===== src/rtl/parity_pkg.sv =====
// ============================================================================
//  parity_pkg : shared widths, state type and defaults for the parity decoder
//  Revision   : 1.0
// ============================================================================
`default_nettype none

package parity_pkg;

    localparam int DEF_DATA_BITS = 15;
    localparam int FRAME_LEN     = DEF_DATA_BITS + 1;
    localparam int CNT_W         = $clog2(FRAME_LEN);
    localparam int ERRCNT_W      = 8;

    typedef enum logic [0:0] {
        IDLE = 1'b0,
        RECV = 1'b1
    } state_e;

endpackage

`default_nettype wire


===== src/rtl/parity_deser.sv =====
// ============================================================================
//  parity_deser : serial frame capture, running parity and receive FSM;
//                 pulses frame_done_o on the cycle the parity bit is sampled
//  Revision     : 1.0
// ============================================================================
`default_nettype none

module parity_deser
    import parity_pkg::*;
#(
    parameter int DATA_BITS = DEF_DATA_BITS
) (
    input  logic                 clk,
    input  logic                 rst,
    input  logic                 datain_i,
    input  logic                 datavalid_i,
    input  logic                 resync_i,
    output logic                 frame_done_o,
    output logic [DATA_BITS-1:0] word_o,
    output logic                 perr_o
);

    localparam int              LCL_CNT_W = $clog2(DATA_BITS + 1);
    localparam logic [LCL_CNT_W-1:0] LAST_IDX = LCL_CNT_W'(DATA_BITS);

    state_e                 state_q, state_d;
    logic [LCL_CNT_W-1:0]   count_q, count_d, count_base;
    logic [DATA_BITS-1:0]   data_q, data_d;
    logic                   par_q, par_d, par_base;

    // resync behaves like a return to IDLE seen in the same cycle as the sample
    always_comb begin
        count_base   = (resync_i || state_q == IDLE) ? '0 : count_q;
        par_base     = (resync_i || state_q == IDLE) ? 1'b0 : par_q;
        count_d      = count_base;
        par_d        = par_base;
        data_d       = data_q;
        state_d      = (count_base == '0) ? IDLE : RECV;
        frame_done_o = 1'b0;
        word_o       = data_q;
        perr_o       = par_base ^ datain_i;

        if (datavalid_i) begin
            if (count_base == LAST_IDX) begin
                frame_done_o = 1'b1;
                count_d      = '0;
                par_d        = 1'b0;
                state_d      = IDLE;
            end else begin
                for (int i = 0; i < DATA_BITS; i++) begin
                    if (count_base == LCL_CNT_W'(i)) begin
                        data_d[i] = datain_i;
                    end
                end
                par_d   = par_base ^ datain_i;
                count_d = count_base + 1'b1;
                state_d = RECV;
            end
        end
    end

    always_ff @(posedge clk) begin
        if (rst) begin
            state_q <= IDLE;
            count_q <= '0;
            data_q  <= '0;
            par_q   <= 1'b0;
        end else begin
            state_q <= state_d;
            count_q <= count_d;
            data_q  <= data_d;
            par_q   <= par_d;
        end
    end

endmodule

`default_nettype wire


===== src/rtl/parity_decoder.sv =====
// ============================================================================
//  parity_decoder : serial parity-checked receiver with a one-entry output
//                   buffer. Optional saturating error counter: PARITY_ERRCNT_EN
//  Revision       : 1.0
// ============================================================================
`default_nettype none

module parity_decoder
    import parity_pkg::*;
#(
    parameter int DATA_BITS = DEF_DATA_BITS
) (
    input  logic                 clk,
    input  logic                 reset,
    input  logic                 datain,
    input  logic                 datavalid,
    input  logic                 resync,
    output logic [DATA_BITS-1:0] dataout,
    output logic                 outvalid,
    input  logic                 outready,
    output logic                 parityerr,
    output logic                 overrun
`ifdef PARITY_ERRCNT_EN
    ,
    output logic [ERRCNT_W-1:0]  errcount
`endif
);

    logic                 rx_done;
    logic [DATA_BITS-1:0] rx_word;
    logic                 rx_perr;
    logic                 load;

    logic                 full_q;
    logic [DATA_BITS-1:0] word_q;
    logic                 perr_q;
    logic                 ovr_q;

    parity_deser #(
        .DATA_BITS (DATA_BITS)
    ) u_deser (
        .clk          (clk),
        .rst          (reset),
        .datain_i     (datain),
        .datavalid_i  (datavalid),
        .resync_i     (resync),
        .frame_done_o (rx_done),
        .word_o       (rx_word),
        .perr_o       (rx_perr)
    );

    // an accept in the completion cycle frees the slot for the new word
    assign load = rx_done && (!full_q || outready);

    always_ff @(posedge clk) begin
        if (reset) begin
            full_q <= 1'b0;
            word_q <= '0;
            perr_q <= 1'b0;
            ovr_q  <= 1'b0;
        end else begin
            if (load) begin
                word_q <= rx_word;
                perr_q <= rx_perr;
                full_q <= 1'b1;
            end else if (rx_done) begin
                ovr_q  <= 1'b1;
            end else if (outready) begin
                full_q <= 1'b0;
            end
        end
    end

    assign dataout   = word_q;
    assign parityerr = perr_q;
    assign outvalid  = full_q;
    assign overrun   = ovr_q;

`ifdef PARITY_ERRCNT_EN
    logic [ERRCNT_W-1:0] errcnt_q;

    always_ff @(posedge clk) begin
        if (reset) begin
            errcnt_q <= '0;
        end else if (load && rx_perr && (errcnt_q != '1)) begin
            errcnt_q <= errcnt_q + 1'b1;
        end
    end

    assign errcount = errcnt_q;
`else
    // error counter not built in this configuration
`endif

endmodule

`default_nettype wire


===== config.mk =====
export PLATFORM = asap7
export DESIGN_NAME = parity_decoder
export DESIGN_NICKNAME = d
export VERILOG_FILES = /design/src/rtl/parity_pkg.sv /design/src/rtl/parity_deser.sv /design/src/rtl/parity_decoder.sv
export SDC_FILE = /design/constraint.sdc
export NUM_CORES = 1
export LEC_CHECK = 0
export BUFFER_PORTS_ARGS = -buffer_cell BUFx2_ASAP7_75t_R
export CORE_UTILIZATION = 53
export CORNER = WC
export DETAILED_ROUTE_END_ITERATION = 16
export PLACE_DENSITY = 0.83
export SYNTH_ARGS = -nofsm -noshare
export SYNTH_HDL_FRONTEND = slang
export SYNTH_HIERARCHICAL = 1
export SYNTH_MINIMUM_KEEP_SIZE = 0
export SYNTH_SLANG_ARGS = --single-unit

===== constraint.sdc =====
# times in ps, capacitances in fF
create_clock -name clk -period 460 [get_ports clk]
set_clock_uncertainty 10 [all_clocks]
set_input_delay 115 -clock clk [delete_from_list [all_inputs] [get_ports clk]]
set_output_delay 115 -clock clk [all_outputs]
set_load 0.5 [all_outputs]

==> results of run 1 <==
-- cell type report --
class                   instances  share of cell area
clock buffers                   6             0.01899
clock inverters                 2            0.005842
inverters                      39             0.05696
multi-input cells             114              0.3953
flip-flops and latches         39              0.3797
well taps                      54             0.05258
repair buffers                 36             0.09056
-- power by group through the flow --
| stage | clock (uW) | sequential [uW] | combinational, uW |
|---|---|---|---|
| after floorplan | 0 | 82.9 | 5.88 |
| after global placement | 0 | 82.7 | 6.89 |
| after detailed placement | 0 | 82.7 | 6.98 |
| after CTS | 45.6 | 79.3 | 6.98 |
| after global routing | 48.3 | 79.4 | 7.34 |
| final | 45.5 | 79.3 | 7.01 |
-- state kept, by name, summed over array words and instances, names as in the netlist --
signal and cells:
overrun 1, u_deser/word_o 15, outvalid 1, u_deser/count_q 4
dataout 15, u_deser/state_q 1, u_deser/par_q 1, parityerr 1
-- routing by layer --
metal,vias to the layer above,track usage
M7,-,0
M6,0,0
M5,0,0.01899
M4,14,0.02143
M3,77,0.1158
M2,901,0.1364
M1,736,-
-- cell families after synthesis --
family                 Yosys count  share of synthesized area
buffers and inverters           78                     0.2044
AND/OR/NAND/NOR                 67                     0.2094
AO/OA/AOI/OAI                   44                     0.1789
flip-flops                      39                     0.3908
XOR/XNOR                         3                    0.01653
-- path summary, 6_finish.rpt --
check | start | cells past startpoint | endpoint | slack, ps
worst max-delay path | u_deser/state_q | 7 | dataout[9] | 33
worst min-delay path | reset | 3 | u_deser/count_q[1] | 60
worst max register to register | u_deser/state_q | 7 | dataout[9] | 33
worst min register to register | u_deser/word_o[6] | 2 | u_deser/word_o[6] | 86
-- cell usage in the layout (no fill, tap or decap) --
cell type | Yosys | final
BUFx6f | 15 | 1
NAND2x1 | 21 | 21
BUFx10 | 0 | 1
AND2x2 | 4 | 4
OAI22x1 | 1 | 1
AOI211x1 | 2 | 2
NOR2x2 | 0 | 1
AND3x1 | 10 | 10
AO32x1 | 1 | 1
OR2x6 | 1 | 1
NOR2x1 | 5 | 4
XOR2x2 | 2 | 2
OR3x1 | 17 | 17
INVx5 | 0 | 1
OA211x2 | 25 | 25
OA21x2 | 1 | 1
BUFx3 | 5 | 1
OAI21x1 | 12 | 12
OR2x2 | 3 | 3
OR4x2 | 2 | 2
XNOR2x2 | 1 | 1
OR5x2 | 1 | 1
BUFx2 | 17 | 39
INVx3 | 0 | 1
AO21x1 | 2 | 2
INVx1 | 39 | 39
DFFHQNx1 | 39 | 39
OR4x1 | 3 | 3
-- worst reg2reg max path, stage delays in order (launching register included) --
cell and delay, ps:
DFFHQNx1 92, BUFx2 52, OR4x2 82, NOR2x2 28, OAI21x1 21, BUFx6f 47, NAND2x1 35, OA211x2 41
-- metrics by stage --
stage	hold slack, ps	total power [uW]	area, sq um	util	setup TNS (ps)
floorplan	84.55	88.76	29.23	-	-139.4
global placement	87.24	89.63	29.20	0.5455	0
detailed placement	88.51	89.72	29.20	0.5455	0
CTS	59.52	131.9	29.95	0.5594	0
global route	57.45	135.0	29.95	0.5594	0
finish	60.39	131.8	29.95	0.5594	0
==> results.py, run 1 <==
metrics = {
    "outcome": {
        "outcome": "complete, no violations",
    },
    "detailed_routing": {
        "wl_per_cell_um": 1.403,
        "via_per_inst": 5.959,
        "drtIter0Drc": 50,
        "drc": 0,
        "vias": 1728,
        "routed_wirelength_um": 407,
        "m4_length_um": 32,
        "ant_nets": 0,
        "firstDrtPassIters": 2,
        "m3_length_um": 196,
        "top_layer_used": "M5",
        "m2_length_um": 170,
    },
    "yosys": {
        "ys_ff_latch": 39,
        "syn_nets": 237,
        "synth_top_area_frac": 0.3908,
        "syn_avg_cell_area_sq_um": 0.1260,
        "ys_seq_area_frac": 0.3908,
        "ys_top_cells_by_count": "39 x DFFHQNx1, 39 x INVx1, 25 x OA211x2",
        "ys_warn_count": 33,
        "yosysUniqueCellTypes": 26,
        "synth_ff_type": "DFFHQNx1",
        "synth_area_sq_um": 29.10,
        "async_flop_share": 0,
        "synthCells": 231,
        "yosysTopAreaCell": "DFFHQNx1",
        "synthTopCellsByArea": "DFFHQNx1 39%, OA211x2 10%, BUFx6f 7.5%, NAND2x1 6.3%, INVx1 5.9%",
    },
    "pwr": {
        "power_frac_seq": 0.602,
        "ir_worst_vdd_uv": 1184,
        "netSwitchingFraction": 0.2432,
        "switchingPower_uw": 32.05,
        "powerDensity_nw_per_um2": 4401,
        "p_leak_uw": 0.4098,
        "p_int_uw": 99.33,
        "comb_power_share": 0.053,
        "p_clk_frac": 0.345,
    },
    "clocking": {
        "postCtsResizedCells": 0,
        "postCtsSetupRepairBufs": 0,
        "htree_levels": 2,
        "clk_pin_slew_worst_paths_ps": 59,
        "cts_buffers": 5,
        "cts.sinks": 39,
        "clock_path_buffers": 2,
        "cts_root_buf": "BUFx2",
        "clk_latency_ps": 81,
        "postCtsHoldBufs": 0,
        "cts_tree": "built",
    },
    "worst_setup_path": {
        "crit_family": "simple AND/OR/NAND/NOR gates",
        "crit_fanout": 31,
        "crit_chain": "BUFx2, OR4x2, NOR2x2, OAI21x1, BUFx6f, NAND2x1, OA211x2",
        "worst_path_max_delay_cell": "DFFHQNx1",
        "required_ps": 512,
        "crit_path_end_kind": "flip-flop",
        "cpPeakStageDelay_ps": 92,
        "path_class": "reg -> reg",
        "critPathBufInv": 2,
        "arrival_ps": 479,
        "worstSetupStartpointType": "flip-flop",
    },
    "floorplanning": {
        "rows": 27,
        "initial_core_util": 0.5436,
        "coreArea_sq_um": 53.54,
        "die_x_um": 9.410,
        "die-area_sq_um": 88.55,
        "die_h_um": 9.410,
        "io-pin-count": 24,
    },
    "cells_and_area": {
        "fillers": 294,
        "syn2layout_area_growth_pct": 2.905,
        "multi_input_area_sq_um": 11.84,
        "nets": 241,
        "antennaDiodeCount": 0,
        "stdcell_count": 290,
        "drive_gt1_frac": 0.3602,
        "seqCellArea_sq_um": 11.37,
    },
    "grt": {
        "grt_pass1_vias": 1615,
        "grt_max_degree": 32,
        "grt_overflow": 0,
        "track_usage": 0.06015,
        "grt_pass1_wl_um": 690,
    },
    "timing": {
        "min_period_ps": 427.3,
        "slew_headroom": 0.5257,
        "tightestPinTransition_ps": 151.8,
        "hold_viol": 0,
        "slew_viol_final": 0,
        "finalSetupViolations": 0,
        "rsz0062_at_grt": "no",
        "fin_ws_ps": 32.71,
        "clock.fmax_mhz": 2340,
        "post-route-period-util": 0.9289,
    },
    "placement": {
        "dp_hpwl_um": 299.6,
        "gp_congestion": 0.4937,
        "port_buffers": 23,
        "place_ws_ps": 0.4434,
        "dpl.cell_count": 282,
    },
    "flow_run": {
        "maxCapViolCount": 0,
    },
    "hold_path": {
        "hold_class": "in -> reg",
    },
}
(Power assumes the default switching activity.)
==> run 2, diff against run 1 <==
--- a/config.mk
+++ b/config.mk
@@ -6,10 +6,11 @@
 export NUM_CORES = 1
 export LEC_CHECK = 0
 export BUFFER_PORTS_ARGS = -buffer_cell BUFx2_ASAP7_75t_R
-export CORE_UTILIZATION = 53
+export CORE_UTILIZATION = 54
 export CORNER = WC
+export CTS_BUF_LIST = BUFx8_ASAP7_75t_R
 export DETAILED_ROUTE_END_ITERATION = 16
-export PLACE_DENSITY = 0.83
+export PLACE_DENSITY = 0.84
 export SYNTH_ARGS = -nofsm -noshare
 export SYNTH_HDL_FRONTEND = slang
 export SYNTH_HIERARCHICAL = 1
==> run 2 against run 1 <==
Against the previous run:
- critical path depth unchanged
- die area decreased by 1.5%
- count of clock-buffer cells in the layout did not move
- via count up 1.6%
- first-iteration DRC count decreased by 74%
- hold slack improved by 22 ps
- global-route usage rose by 0.081 points
- non-clock buffer count is 3 higher
- cell count is 0.34% higher
- total power increased by 13%
- combinational power increased by 0.6%
- largest power group unchanged
==> results.py, run 2 (synthesized netlist as in run 1, its figures left out) <==
metrics = {
    "grt": {
        "grt_pass1_wl_um": 693,
        "track_usage": 0.06096,
        "grt_overflow": 0,
        "grt_max_degree": 22,
        "grt_pass1_vias": 1627,
    },
    "detailed_routing": {
        "drc": 0,
        "m4_length_um": 39,
        "via_per_inst": 6.034,
        "ant_nets": 0,
        "m2_length_um": 170,
        "firstDrtPassIters": 2,
        "drtIter0Drc": 13,
        "routed_wirelength_um": 418,
        "m3_length_um": 197,
        "vias": 1756,
        "wl_per_cell_um": 1.436,
    },
    "timing": {
        "hold_viol": 0,
        "slew_headroom": 0.5160,
        "slew_viol_final": 0,
        "post-route-period-util": 0.9187,
        "tightestPinTransition_ps": 154.9,
        "fin_ws_ps": 37.38,
        "clock.fmax_mhz": 2366,
        "min_period_ps": 422.6,
        "finalSetupViolations": 0,
        "rsz0062_at_grt": "no",
    },
    "cells_and_area": {
        "drive_gt1_frac": 0.3682,
        "stdcell_area_sq_um": 30.65,
        "antennaDiodeCount": 0,
        "syn2layout_area_growth_pct": 5.310,
        "stdcell_count": 291,
        "fillers": 262,
        "nets": 244,
        "final_cell_mix": "39 x INVx1, 39 x DFFHQNx1, 34 x BUFx2",
    },
    "floorplanning": {
        "rows": 26,
        "die-area_sq_um": 87.25,
        "die_h_um": 9.341,
        "die_x_um": 9.341,
        "io-pin-count": 24,
        "initial_core_util": 0.5687,
        "coreArea_sq_um": 51.18,
    },
    "placement": {
        "dpl.cell_count": 283,
        "dp_hpwl_um": 309.9,
        "port_buffers": 23,
        "post_dp_cell_area_sq_um": 29.47,
        "gp_congestion": 0.4876,
        "place_ws_ps": 7.464,
    },
    "worst_setup_path": {
        "crit_chain": "OR4x2, OR2x2, NOR2x2, OAI21x1, BUFx3, NAND2x1, OA211x2",
        "worstSetupStartpointType": "flip-flop",
        "crit_family": "simple AND/OR/NAND/NOR gates",
        "arrival_ps": 460,
        "critPathBufInv": 1,
        "required_ps": 498,
        "path_class": "reg -> reg",
        "cpPeakStageDelay_ps": 107,
        "worst_path_max_delay_cell": "DFFHQNx1",
        "crit_path_end_kind": "flip-flop",
        "crit_fanout": 10,
    },
    "flow_run": {
        "maxCapViolCount": 0,
    },
    "clocking": {
        "postCtsHoldBufs": 0,
        "postCtsSetupRepairBufs": 0,
        "clk_pin_slew_worst_paths_ps": 23,
        "htree_levels": 2,
        "cts_buffers": 5,
        "cts_tree": "built",
        "cts.sinks": 39,
        "clk_latency_ps": 67,
        "clock_path_buffers": 2,
        "cts_root_buf": "BUFx8",
        "postCtsResizedCells": 0,
    },
    "pwr": {
        "p_leak_uw": 0.4287,
        "powerDensity_nw_per_um2": 4872,
        "ir_worst_vdd_uv": 1511,
    },
    "outcome": {
        "outcome": "complete, no violations",
    },
    "hold_path": {
        "hold_class": "in -> reg",
    },
}
==> run 2: cell types whose count changed in the layout (fill, tap and decap cells not counted) <==
cell	previous run	this run
INVx5	1	0
BUFx6f	1	2
INVx2	0	1
BUFx3	1	3
BUFx2	39	34
BUFx10	1	0
BUFx8	0	6
==> run 2: per-stage QoR <==
stage | util | hold slack [ps] | TNS, ps | power (uW)
floorplan | - | 84.55 | -139.4 | 88.76
global placement | 0.5758 | 87.29 | 0 | 89.84
detailed placement | 0.5758 | 89.14 | 0 | 89.89
CTS | 0.5989 | 81.84 | 0 | 149.9
global route | 0.5989 | 81.77 | 0 | 152.5
finish | 0.5989 | 82.39 | 0 | 149.3
==> run 2: worst min-delay path, stage by stage <==
cell and delay (ps):
BUFx2 24, NOR2x1 16, AND3x1 24
==> run 2: final timing paths <==
path / slack (ps) / from / cells after the start / endpoint
worst max-delay path: 37 / u_deser/state_q / 7 / dataout[14]
worst min-delay path: 82 / reset / 3 / u_deser/count_q[1]
worst max register to register: 37 / u_deser/state_q / 7 / dataout[14]
worst min register to register: 89 / u_deser/word_o[8] / 2 / u_deser/word_o[8]
==> run 2: where the power goes <==
part           switching [uW]  internal [uW]  total [uW]
clock                    26.3           35.7        62.0
combinational            4.06           2.68        7.05
sequential              0.467           79.7        80.2
total                    30.8            118         149
==> run 2: layout make-up <==
class                      count  area (sq um)  area share
clock buffer                   6         1.050     0.03425
clock inverter                 2        0.1312    0.004282
inverter                      39         1.706     0.05566
multi-input combinational    114         11.84      0.3863
sequential                    39         11.37      0.3711
tap                           52         1.516     0.04948
timing repair buffer          39         3.033     0.09895
==> run 2: layer usage <==
| layer | vias to the layer above | part of all wire | GRT usage |
|---|---|---|---|
| M6 | 0 | 0 | 0 |
| M5 | 0 | 0.024 | 0.01909 |
| M4 | 14 | 0.093 | 0.02719 |
| M2 | 915 | 0.41 | 0.1342 |
| M7 | - | 0 | 0 |
| M1 | 742 | - | - |
| M3 | 85 | 0.47 | 0.1173 |
==> run 3, diff against run 2 <==
--- a/config.mk
+++ b/config.mk
@@ -5,12 +5,12 @@
 export SDC_FILE = /design/constraint.sdc
 export NUM_CORES = 1
 export LEC_CHECK = 0
+export ABC_AREA = 1
 export BUFFER_PORTS_ARGS = -buffer_cell BUFx2_ASAP7_75t_R
-export CORE_UTILIZATION = 54
+export CORE_UTILIZATION = 53
 export CORNER = WC
-export CTS_BUF_LIST = BUFx8_ASAP7_75t_R
 export DETAILED_ROUTE_END_ITERATION = 16
-export PLACE_DENSITY = 0.84
+export PLACE_DENSITY = 0.82
 export SYNTH_ARGS = -nofsm -noshare
 export SYNTH_HDL_FRONTEND = slang
 export SYNTH_HIERARCHICAL = 1
==> run 3 against run 2 <==
Against the previous run:
- cell area increased by 16%
- flip-flop and latch count unchanged
- highest routed layer unchanged
- hold slack got worse by 28 ps
- count of clock-buffer cells in the layout unchanged
- area after synthesis increased by 9.8%
- synthesized cell count increased by 3.0%
- total power decreased by 14%
- via count increased by 4.0%
- worst setup slack improved by 11 ps
- core utilization increased by 0.95 points
- register-to-register slack improved by 11 ps
- global-route usage increased by 0.10 points
==> results.py, run 3 <==
metrics = {
    "pwr": {
        "ir_worst_vdd_uv": 1181,
        "finalPower_uw": 128.8,
        "p_leak_uw": 0.4694,
        "powerDensity_nw_per_um2": 3625,
    },
    "detailed_routing": {
        "ant_nets": 0,
        "routed_wirelength_um": 433,
        "drtIter0Drc": 12,
        "vias": 1827,
        "firstDrtPassIters": 2,
        "m2_length_um": 184,
        "m3_length_um": 207,
        "wl_per_cell_um": 1.324,
        "m4_length_um": 23,
        "drc": 0,
        "via_per_inst": 5.587,
    },
    "hold_path": {
        "hold_class": "in -> reg",
        "worst_hold_path.endpoint": "u_deser/word_o[3]",
        "holdCritStartpoint": "reset",
        "min_delay_path_depth": 2,
    },
    "grt": {
        "grt_max_degree": 18,
        "grt_pass1_vias": 1779,
        "grt_overflow": 0,
        "track_usage": 0.06199,
        "grt_pass1_wl_um": 774,
    },
    "timing": {
        "min_period_ps": 411.2,
        "finalSetupTns_ps": 0,
        "clock.fmax_mhz": 2432,
        "finalSetupViolations": 0,
        "slew_viol_final": 0,
        "post-route-period-util": 0.8940,
        "tightestPinTransition_ps": 124.1,
        "slew_headroom": 0.6123,
        "rsz0062_at_grt": "no",
        "hold_viol": 0,
    },
    "worst_setup_path": {
        "crit_fanout": 7,
        "crit_chain": "INVx8, NAND3x2, NOR2x2, AND2x2, OAI21x1, BUFx2, OAI21x1, NOR2x2",
        "required_ps": 507,
        "critPathBufInv": 2,
        "worst_path_max_delay_cell": "DFFHQNx1",
        "crit_path_end_kind": "flip-flop",
        "r2r_setup_slack_ps": 49,
        "reg2reg_to": "dataout[3]",
        "r2r_cells": 8,
        "crit_family": "flip-flops",
        "arrival_ps": 459,
        "crit-reg2reg-launch": "u_deser/count_q[1]",
        "cpPeakStageDelay_ps": 135,
        "path_class": "reg -> reg",
        "worstSetupStartpointType": "flip-flop",
    },
    "floorplanning": {
        "coreArea_sq_um": 58.38,
        "rows": 28,
        "die_h_um": 9.765,
        "die_x_um": 9.765,
        "initial_core_util": 0.5474,
        "die-area_sq_um": 95.36,
        "io-pin-count": 24,
    },
    "yosys": {
        "syn_avg_cell_area_sq_um": 0.1343,
        "ys_top_cells_by_count": "40 x INVx1, 39 x DFFHQNx1, 28 x OAI21x1",
        "yosysUniqueCellTypes": 31,
        "synth_most_common_cell": "INVx1",
        "synth_ff_type": "DFFHQNx1",
        "synthTopCellsByArea": "DFFHQNx1 36%, OAI21x1 10%, NOR2x2 8.7%, AOI21x1 6.6%, INVx1 5.5%",
        "yosysTopAreaCell": "DFFHQNx1",
        "synth_area_sq_um": 31.96,
        "syn_nets": 244,
        "synth_top_area_frac": 0.3558,
        "async_flop_share": 0,
        "ys_seq_area_frac": 0.3558,
        "ys_ff_latch": 39,
        "ys_warn_count": 33,
        "synthCells": 238,
    },
    "placement": {
        "dp_hpwl_um": 357.6,
        "gp_congestion": 0.4892,
        "port_buffers": 23,
    },
    "clocking": {
        "cts_tree": "built",
        "clk_pin_slew_worst_paths_ps": 54,
        "postCtsSetupRepairBufs": 0,
        "htree_levels": 2,
        "cts.sinks": 39,
        "cts_root_buf": "BUFx2",
        "clock_path_buffers": 2,
        "clk_latency_ps": 79,
        "cts_buffers": 5,
        "postCtsResizedCells": 0,
        "postCtsHoldBufs": 0,
    },
    "cells_and_area": {
        "fillers": 304,
        "antennaDiodeCount": 0,
        "syn2layout_area_growth_pct": 11.13,
        "seqCellArea_sq_um": 11.37,
        "final_cell_mix": "40 x INVx1, 39 x BUFx2, 39 x DFFHQNx1",
        "multi_input_area_sq_um": 16.66,
        "mostFrequentLayoutCell": "INVx1",
        "nets": 276,
        "drive_gt1_frac": 0.4059,
    },
    "outcome": {
        "outcome": "complete, no violations",
    },
    "flow_run": {
        "maxCapViolCount": 0,
    },
}
-- run 3: changes by cell type in the layout (fill, tap and decap cells not counted), moves of 10 or more --
cell / before / now
AND2x2: 4 / 18
AOI21x1: 0 / 18
NAND2x1: 21 / 5
NAND3x1: 0 / 10
NOR2x2: 1 / 19
OA211x2: 25 / 0
OAI21x1: 12 / 28
OR3x1: 17 / 2
-- run 3: power by group --
part	internal (uW)	total [uW]	switching, uW
sequential	78.9	79.4	0.425
combinational	2.95	10.9	7.57
clock	11.9	38.5	26.6
total	93.7	129	34.6
-- run 3: how the worst max path moves through the flow --
stage / cells past startpoint / startpoint / to
3_5_place_dp: 8 / resync / u_deser/word_o[13]
3_3_place_gp: 8 / resync / u_deser/word_o[5]
4_1_cts: 8 / u_deser/count_q[1] / dataout[7]
6_report: 8 / u_deser/count_q[1] / dataout[3]
5_1_grt: 8 / u_deser/count_q[1] / dataout[7]
2_1_floorplan: 9 / resync / dataout[2]
-- run 3: kinds of logic after synthesis --
| kind of cell | Yosys count | synth area share |
|---|---|---|
| compound gates | 56 | 0.1971 |
| xor+xnor | 1 | 0.005018 |
| buf+inv | 62 | 0.1227 |
| flops | 39 | 0.3558 |
| simple gates | 80 | 0.3193 |
-- run 3: worst register-to-register path, stage delays in order, from the launching register on --
cell,delay (ps)
DFFHQNx1,135
INVx8,25
NAND3x2,40
NOR2x2,22
AND2x2,39
OAI21x1,20
BUFx2,54
OAI21x1,27
NOR2x2,18
-- run 3: stage by stage --
stage	std cells	hold slack [ps]	utilization	worst slack [ps]	instance area, sq um
2_1_floorplan	238	65.07	-	24.39	31.96
3_3_place_gp	319	68.70	0.5984	24.84	34.93
3_5_place_dp	319	69.10	0.5984	20.48	34.93
4_1_cts	327	52.62	0.6084	47.63	35.52
5_1_grt	327	50.55	0.6084	38.38	35.52
6_report	327	54.29	0.6084	48.77	35.52
-- run 3: cell type report --
type | count | share of cell area
multi-input cells | 137 | 0.4692
flip-flops and latches | 39 | 0.3202
repair buffers | 35 | 0.07430
inverters | 52 | 0.07389
well taps | 56 | 0.04598
clock buffers | 6 | 0.01232
clock inverters | 2 | 0.004105
-- run 3: per-layer routing --
metal,GRT usage,part of all wire
M6,0,0
M4,0.02193,0.053
M7,0,0
M3,0.1194,0.48
M2,0.1373,0.42
M5,0.02419,0.042
